<file path="src/rtl/writeback_select_unit.sv">
// Writeback-stage selector: picks ALU / load / PC+4 / immediate, extracts and extends
// load data, and issues a one-cycle register-file write pulse; waits on slow loads with a timeout.
module writeback_select_unit #(
    parameter int XLEN    = 32,
    parameter int OFF_W   = 2,
    parameter int TIMEOUT = 16
) (
    input  logic              clk,
    input  logic              rst,
    input  logic              in_valid,
    output logic              in_ready,
    input  logic [1:0]        wb_sel,
    input  logic [XLEN-1:0]   alu_output,
    input  logic [XLEN-1:0]   mem_rdata,
    input  logic              mem_rvalid,
    input  logic [XLEN-1:0]   pc_plus4,
    input  logic [XLEN-1:0]   imm_value,
    input  logic [1:0]        load_size,
    input  logic              load_unsigned,
    input  logic [OFF_W-1:0]  byte_offset,
    input  logic [4:0]        rd_addr,
    input  logic              reg_write,
    output logic [XLEN-1:0]   processor_output,
    output logic              wb_valid,
    output logic [4:0]        wb_rd,
    output logic              wb_we,
    output logic              stall,
    output logic              mem_err
);

    typedef enum logic {IDLE, WAIT_MEM} state_t;

    state_t            state, state_nxt;
    logic [7:0]        cnt;
    logic              accept, done, abort, latch;
    logic [XLEN-1:0]   done_data;
    logic [4:0]        done_rd;
    logic              done_we;

    // Load fields held while waiting for a multi-cycle memory response
    logic [1:0]        ld_size_p0;
    logic              ld_uns_p0;
    logic [OFF_W-1:0]  ld_off_p0;
    logic [4:0]        ld_rd_p0;
    logic              ld_we_p0;

    function automatic logic [XLEN-1:0] extract(input logic [XLEN-1:0] d,
                                                input logic [1:0] sz,
                                                input logic uns,
                                                input logic [OFF_W-1:0] off);
        logic [7:0]      b;
        logic [15:0]     h;
        logic [31:0]     w;
        logic            wsel;
        logic [XLEN-1:0] r;
        b    = 8'(d >> {off, 3'b000});
        h    = 16'(d >> {off[OFF_W-1:1], 4'b0000});
        wsel = (XLEN == 64) ? off[OFF_W-1] : 1'b0;
        w    = 32'(d >> {wsel, 5'b00000});
        case (sz)
            2'b00:   r = uns ? XLEN'(b) : XLEN'($signed(b));
            2'b01:   r = uns ? XLEN'(h) : XLEN'($signed(h));
            default: r = uns ? XLEN'(w) : XLEN'($signed(w));
        endcase
        if (sz == 2'b11 && XLEN == 64) r = d;
        return r;
    endfunction

    assign in_ready = (state == IDLE);
    assign stall    = (state == WAIT_MEM);
    assign accept   = in_valid && in_ready;

    always_ff @(posedge clk or posedge rst) begin
        if (rst) state <= IDLE;
        else     state <= state_nxt;
    end

    always_comb begin
        state_nxt = state;
        done      = 1'b0;
        abort     = 1'b0;
        latch     = 1'b0;
        done_data = '0;
        done_rd   = ld_rd_p0;
        done_we   = 1'b0;
        case (state)
            IDLE: begin
                if (accept) begin
                    if (wb_sel != 2'b00 || mem_rvalid) begin
                        done    = 1'b1;
                        done_rd = rd_addr;
                        done_we = reg_write && (rd_addr != 5'd0);
                        case (wb_sel)
                            2'b01:   done_data = alu_output;
                            2'b10:   done_data = pc_plus4;
                            2'b11:   done_data = imm_value;
                            default: done_data = extract(mem_rdata, load_size, load_unsigned, byte_offset);
                        endcase
                    end else begin
                        latch     = 1'b1;
                        state_nxt = WAIT_MEM;
                    end
                end
            end
            WAIT_MEM: begin
                // A response on the final allowed cycle takes priority over the timeout
                if (mem_rvalid) begin
                    done      = 1'b1;
                    done_we   = ld_we_p0;
                    done_data = extract(mem_rdata, ld_size_p0, ld_uns_p0, ld_off_p0);
                    state_nxt = IDLE;
                end else if (cnt == 8'(TIMEOUT - 1)) begin
                    abort     = 1'b1;
                    state_nxt = IDLE;
                end
            end
            default: state_nxt = IDLE;
        endcase
    end

    always_ff @(posedge clk or posedge rst) begin
        if (rst)                   cnt <= '0;
        else if (latch)            cnt <= '0;
        else if (state == WAIT_MEM) cnt <= cnt + 8'd1;
    end

    always_ff @(posedge clk) begin
        if (latch) begin
            ld_size_p0 <= load_size;
            ld_uns_p0  <= load_unsigned;
            ld_off_p0  <= byte_offset;
            ld_rd_p0   <= rd_addr;
            ld_we_p0   <= reg_write && (rd_addr != 5'd0);
        end
    end

    // Writeback register stage
    always_ff @(posedge clk or posedge rst) begin
        if (rst) begin
            processor_output <= '0;
            wb_valid         <= 1'b0;
            wb_rd            <= 5'd0;
            wb_we            <= 1'b0;
            mem_err          <= 1'b0;
        end else begin
            wb_valid <= done || abort;
            wb_we    <= done && done_we;
            mem_err  <= abort;
            if (done || abort) wb_rd <= done_rd;
            if (done)       processor_output <= done_data;
            else if (abort) processor_output <= '0;
        end
    end

endmodule

</file>
<file path="config.mk">
export PLATFORM = ihp-sg13g2
export DESIGN_NAME = writeback_select_unit
export DESIGN_NICKNAME = d
export VERILOG_FILES = /design/src/rtl/writeback_select_unit.sv
export SDC_FILE = /design/constraint.sdc
export NUM_CORES = 1
export LEC_CHECK = 0
export BUFFER_PORTS_ARGS = -buffer_cell sg13g2_buf_2
export CAP_MARGIN = 20
export CORE_UTILIZATION = 58
export DETAILED_ROUTE_END_ITERATION = 12
export GPL_ROUTABILITY_DRIVEN = 0
export PLACE_DENSITY = 0.95
export SYNTH_ARGS = -nofsm -noshare
export SYNTH_HDL_FRONTEND = slang
export SYNTH_SLANG_ARGS = --single-unit
</file>
<file path="constraint.sdc">
create_clock -name clk -period 2.95 [get_ports clk]
set_clock_uncertainty 0.1 [all_clocks]
set_input_delay 0.59 -clock clk [delete_from_list [all_inputs] [get_ports clk]]
set_output_delay 0.59 -clock clk [all_outputs]
set_load 0.01 [all_outputs]
</file>
---- Yosys cells after proc, flatten, opt, wreduce, memory -nomap -nowiden ----
Index checks and enable logic that the tools add are counted.
word-level totals
  output and inout bits ................... 42
  ROM bits ................................ 0
  latch bits .............................. 0
  memories ................................ 0
  RAM bits ................................ 0
  register bits ........................... 60
  word-level logic and storage cells ...... 70
operators by class
  reductions and logical operators ........ 11
  $mul .................................... 0
  div/mod/pow operators ................... 0
  bitwise logic cells ..................... 1
  muxes and demuxes ....................... 35
  add/sub/neg operators ................... 1
  shifts and indexed selects .............. 4
  order comparisons ....................... 0
  equality and inequality tests ........... 6
operators with widths
  operator                                                                count
  32-bit two-way mux                                                      9
  32-bit one-hot mux with 2 select lines                                  3
  32-bit one-hot mux with 3 select lines                                  1
  32-bit by 5-bit >> shifter with 16-bit output                           2
  32-bit by 5-bit >> shifter with 8-bit output                            2
  8-bit two-way mux                                                       2
  5-bit two-way mux                                                       3
  1-bit two-way mux                                                       14
  8-bit by 1-bit adder with 8-bit output (second input constant)          1
  8-bit by 4-bit equality test with 1-bit output (second input constant)  1
  2-bit by 1-bit equality test with 1-bit output (second input constant)  3
  1-bit one-hot mux with 2 select lines                                   3
  2-bit nonzero test                                                      3
  5-bit nonzero test                                                      1
  2-bit equality test (second input constant)                             2
  2-bit zero test                                                         2
  1-bit logical AND                                                       3
  1-bit logical OR                                                        2
  1-bit NOT                                                               1

---- Depth between registers and ports, before layout ----
  depth in word-level cells ............... 8
  depth in mapped cells ................... 8
  gate-level depth less buffers ........... 5

---- Least setup slack after synthesis ----
Ideal clock, no wire load.
  path type ............................... input to register
  start ................................... input wb_sel[1]
  end ..................................... register wb_rd[4]
  cell stages on the path ................. 7
  required time ........................... 2.728 ns
  data arrival time ....................... 1.290 ns
  path slack .............................. 1.438 ns
  cell sequence ........................... buf_8 > or3_1 > a21oi_1 > or2_1 > buf_8 > buf_8 > mux2_1
between the ends
  word-level cells in the longest chain between the ends .. 6
ends and longest elaborated chain
  what                                   RTL line  source
  from (decl)                            12        input logic [1:0] wb_sel,
  2-bit nonzero test (*)                 89        if (wb_sel != 2'b00 || mem_rvalid) begin
  1-bit logical OR (*)                   89
  1-bit two-way mux                      89
  1-bit two-way mux                      88        if (accept) begin
  1-bit one-hot mux with 2 select lines  86        case (state)
  1-bit logical OR                       149       if (done || abort) wb_rd <= done_rd;
  to (signal assigned)                   149
  to (decl)                              25        output logic [4:0] wb_rd,
Mark *: on every way between the ends. The rest lies on a longest branch, timed or not.
A chain may end at the register's enable or synchronous reset.

---- Worst setup path in the final report ----
  start ................................... input wb_sel[0]
  end ..................................... register processor_output[5]
between the ends
  word-level cells in the longest chain between the ends .. 6
ends and longest elaborated chain
  what                                                                                                    RTL line  source
  2-bit equality test, or another cell as far along                                                       93        case (wb_sel)
  32-bit one-hot mux with 3 select lines / 1-bit logical OR (equally long branches)                       93, 89
  32-bit two-way mux / 1-bit two-way mux (equally long branches)                                          89
  32-bit two-way mux / 1-bit two-way mux (equally long branches)                                          88
  32-bit one-hot mux with 2 select lines / 1-bit one-hot mux with 2 select lines (equally long branches)  86
  32-bit two-way mux / 2-bit nonzero test (equally long branches)                                         n/a
  to (signal assigned)                                                                                    150       if (done) processor_output <= done_data;
  to (decl)                                                                                               23        output logic [XLEN-1:0] processor_output,
Parallel ways exist; a longest one is shown, timed or not.

==> run metrics <==
status=finished, violations left; failing checks=fanout limit; post-synthesis cell area=9340 µm²; VDD IR-drop max=5.59 mV; worst-path cell with the longest stage delay=buf_1; yosys synthesis warning count=1; R2R setup slack=1.39 ns; Top Ports=187; Metal3 GRT Util=0.198; first-pass GRT wire length=39.4 mm; reg2reg start=stall; routed via count=5,831; most used cell, CP=buf_1; setup violators final=0; Max Clock Freq=0.583 GHz; vias per cell=6.49; most used routing layer=Metal2; drt first-iter violations=543; FP Rows=33; CP Max Fanout=8; share of cells above drive strength 1=0.243; core area=15,700 µm²; Die H=162 µm; setup TNS=0 ns; WL Metal4=2.58 mm; die area=26,200 µm²; Crit. End Element=register; clk buf depth=2; Post-Layout Cell Count=898; placed cells=877; Metal4 Resource Use GR=0.0132; max-fanout violation count=1; total track usage=0.132; commonest non-fill, non-tap cells in the layout=186 x buf_2, 101 x nand2_1, 70 x buf_1, 65 x o21ai_1, 60 x dfrbpq_1; Req. time, crit path=3.06 ns; CP arrival=1.83 ns; Lkg Pwr=370 nW; Comb power frac=0.240; # hold bufs at CTS=0; post-CTS sizing=0; Metal2 Usage GRT=0.334; H-tree Lvls=4; hold path startpoint=ld_we_p0; Worst slew margin=0.856; CTS tree=done; Distinct cells, synth=36; hold path depth=2; Hold Crit Class=register to register; most common cell after layout, fill and taps aside=buf_2; Pint=2.03 mW; Fin. Hold Viols=0; cells along the critical path=buf_2 -> buf_1 -> buf_1 -> buf_1 -> mux2_1 -> a22oi_1 -> inv_1 -> o21ai_1 -> nand3_1; post-route DRC violation count=0; WHS Endpoint=wb_we; Syn Inst Count=674; grt ovf=0; die width=162 µm; Routed WL=25.8 mm; largest net degree at the start of global routing=17; max-slew violations=0; tap cells=0; Sw Pwr=0.681 mW; vias in the first global route=5,702; Metal3 WL=11.0 mm; RSZ-0062 raised after global routing=no; # clock sinks=60; clock share of power=0.243; crit start category=input pin; Sw Share=0.252; PD cells=244 nW/µm²; post-synthesis area per instance=13.9 µm²; DR WL/cell=28.7 µm; Initial Util=0.593; Worst Max-Slew Pin Slew=0.360 ns; Routed Antenna Nets=0; setup bufs post-CTS=0; fin nets=1,041; initial antenna violation count=0; DP HPWL=21.5 mm; drt pass-1 iters=5; Clock Latency Late Sink=0.33 ns; Clock transition at path regs=0.03 ns; Seq/Total Area, Yosys=0.315; sequential power share=0.517; Synth Register Bits=60; critical path type=input pin to register; Tcrit/Tclk final=0.582; clock root buffer master=buf_4; r2r endpoint=processor_output[17]; Crit path largest cell delay=0.24 ns; total power=2.71 mW; DRT Metal2 WL=12.1 mm; Worst R2R Path Depth=7; area delta synth->final=18.9%; port bufs=186; ANT cells=0; fin crit period=1.72 ns; max-cap viol count=0; TritonCTS buffer count=17
## registers in the layout, indices dropped and copies added (netlist names), 2 cells and up
signal            count
ld_off_p0             2
processor_output     32
cnt                   8
ld_rd_p0              5
wb_rd                 5
ld_size_p0            2
## through the flow
step	setup WS [ns]	instance area, µm²	utilization	hold slack, ns
after global placement	0.963	10700	0.679	0.170
after global routing	1.14	11100	0.705	0.202
after floorplan	1.20	9420	-	0.163
after detailed placement	0.888	10700	0.679	0.175
after CTS	1.25	11100	0.705	0.183
final	1.23	11100	0.705	0.191
## synthesized netlist by cell type
| cell type | instances | share of area |
|---|---|---|
| a21oi_2 | 1 | 0.0016 |
| buf_2 | 18 | 0.017 |
| nor4_2 | 2 | 0.0047 |
| buf_1 | 10 | 0.0078 |
| buf_8 | 16 | 0.040 |
| inv_1 | 47 | 0.027 |
| mux2_1 | 51 | 0.099 |
| mux2_2 | 1 | 0.0021 |
| or4_1 | 1 | 0.0016 |
| nand4_1 | 26 | 0.030 |
| nor2b_1 | 15 | 0.015 |
| nand3_1 | 48 | 0.047 |
| nor2_1 | 25 | 0.019 |
| nor3_1 | 12 | 0.012 |
| a22oi_1 | 43 | 0.050 |
| inv_2 | 1 | 0.00078 |
| nand2_2 | 3 | 0.0035 |
| buf_4 | 18 | 0.028 |
| or2_1 | 9 | 0.0087 |
| xnor2_1 | 2 | 0.0031 |
| xor2_1 | 6 | 0.0093 |
| a221oi_1 | 31 | 0.048 |
| and4_1 | 1 | 0.0016 |
| nand3b_1 | 1 | 0.0014 |
| nand2b_1 | 14 | 0.014 |
| buf_16 | 1 | 0.0049 |
| tiehi | 1 | 0.00078 |
| nor2b_2 | 2 | 0.0027 |
| or3_1 | 1 | 0.0014 |
| dfrbpq_1 | 60 | 0.31 |
| nor2_2 | 5 | 0.0058 |
| and3_1 | 2 | 0.0027 |
| o21ai_1 | 65 | 0.063 |
| a21oi_1 | 27 | 0.026 |
| and2_1 | 7 | 0.0068 |
| nand2_1 | 101 | 0.078 |
## area by class of cell
cell class | instances | area, µm²
sequential | 60 | 2940
multi-input combinational | 502 | 5210
timing repair buffer | 256 | 2200
fill | 741 | 4640
clock buffer | 17 | 392
tie | 11 | 79.8
clock inverter | 4 | 21.8
inverter | 48 | 263
## worst max-delay path, delay by kind of cell
| kind | cells | cell delay [ns] |
|---|---|---|
| compound gates | 2 | 0.19 |
| buf+inv | 5 | 0.76 |
| simple gates | 1 | 0.08 |
| mux | 1 | 0.21 |
## power by group through the flow
stage	logic, mW	registers [mW]	clock network [mW]
final	0.649	1.40	0.657
after global routing	0.714	1.41	0.697
after CTS	0.644	1.40	0.660
after detailed placement	0.640	1.41	0
after global placement	0.615	1.40	0
after floorplan	0.415	1.40	0
## worst max-delay path by stage
stage	slack (ns)	end	startpoint
6_report	1.23	processor_output[5]	wb_sel[0]
5_1_grt	1.14	processor_output[5]	wb_sel[0]
4_1_cts	1.25	processor_output[5]	wb_sel[0]
3_5_place_dp	0.89	processor_output[5]	wb_sel[0]
3_3_place_gp	0.96	processor_output[0]	wb_sel[0]
2_1_floorplan	1.20	cnt[0]	rst
## kinds of logic after synthesis
group | Yosys count | synth area share
buf+inv | 111 | 0.127
compound gates | 167 | 0.189
other cells | 1 | 0.000777
mux | 52 | 0.101
flops | 60 | 0.315
xor+xnor | 8 | 0.0124
simple gates | 275 | 0.255
## per-layer routing
| metal | vias up | part of all wire |
|---|---|---|
| Metal5 | - | 0.00093 |
| Metal4 | 4 | 0.10 |
| Metal3 | 352 | 0.43 |
| Metal2 | 2608 | 0.47 |
| Metal1 | 2867 | - |
(Power assumes the default switching activity.)
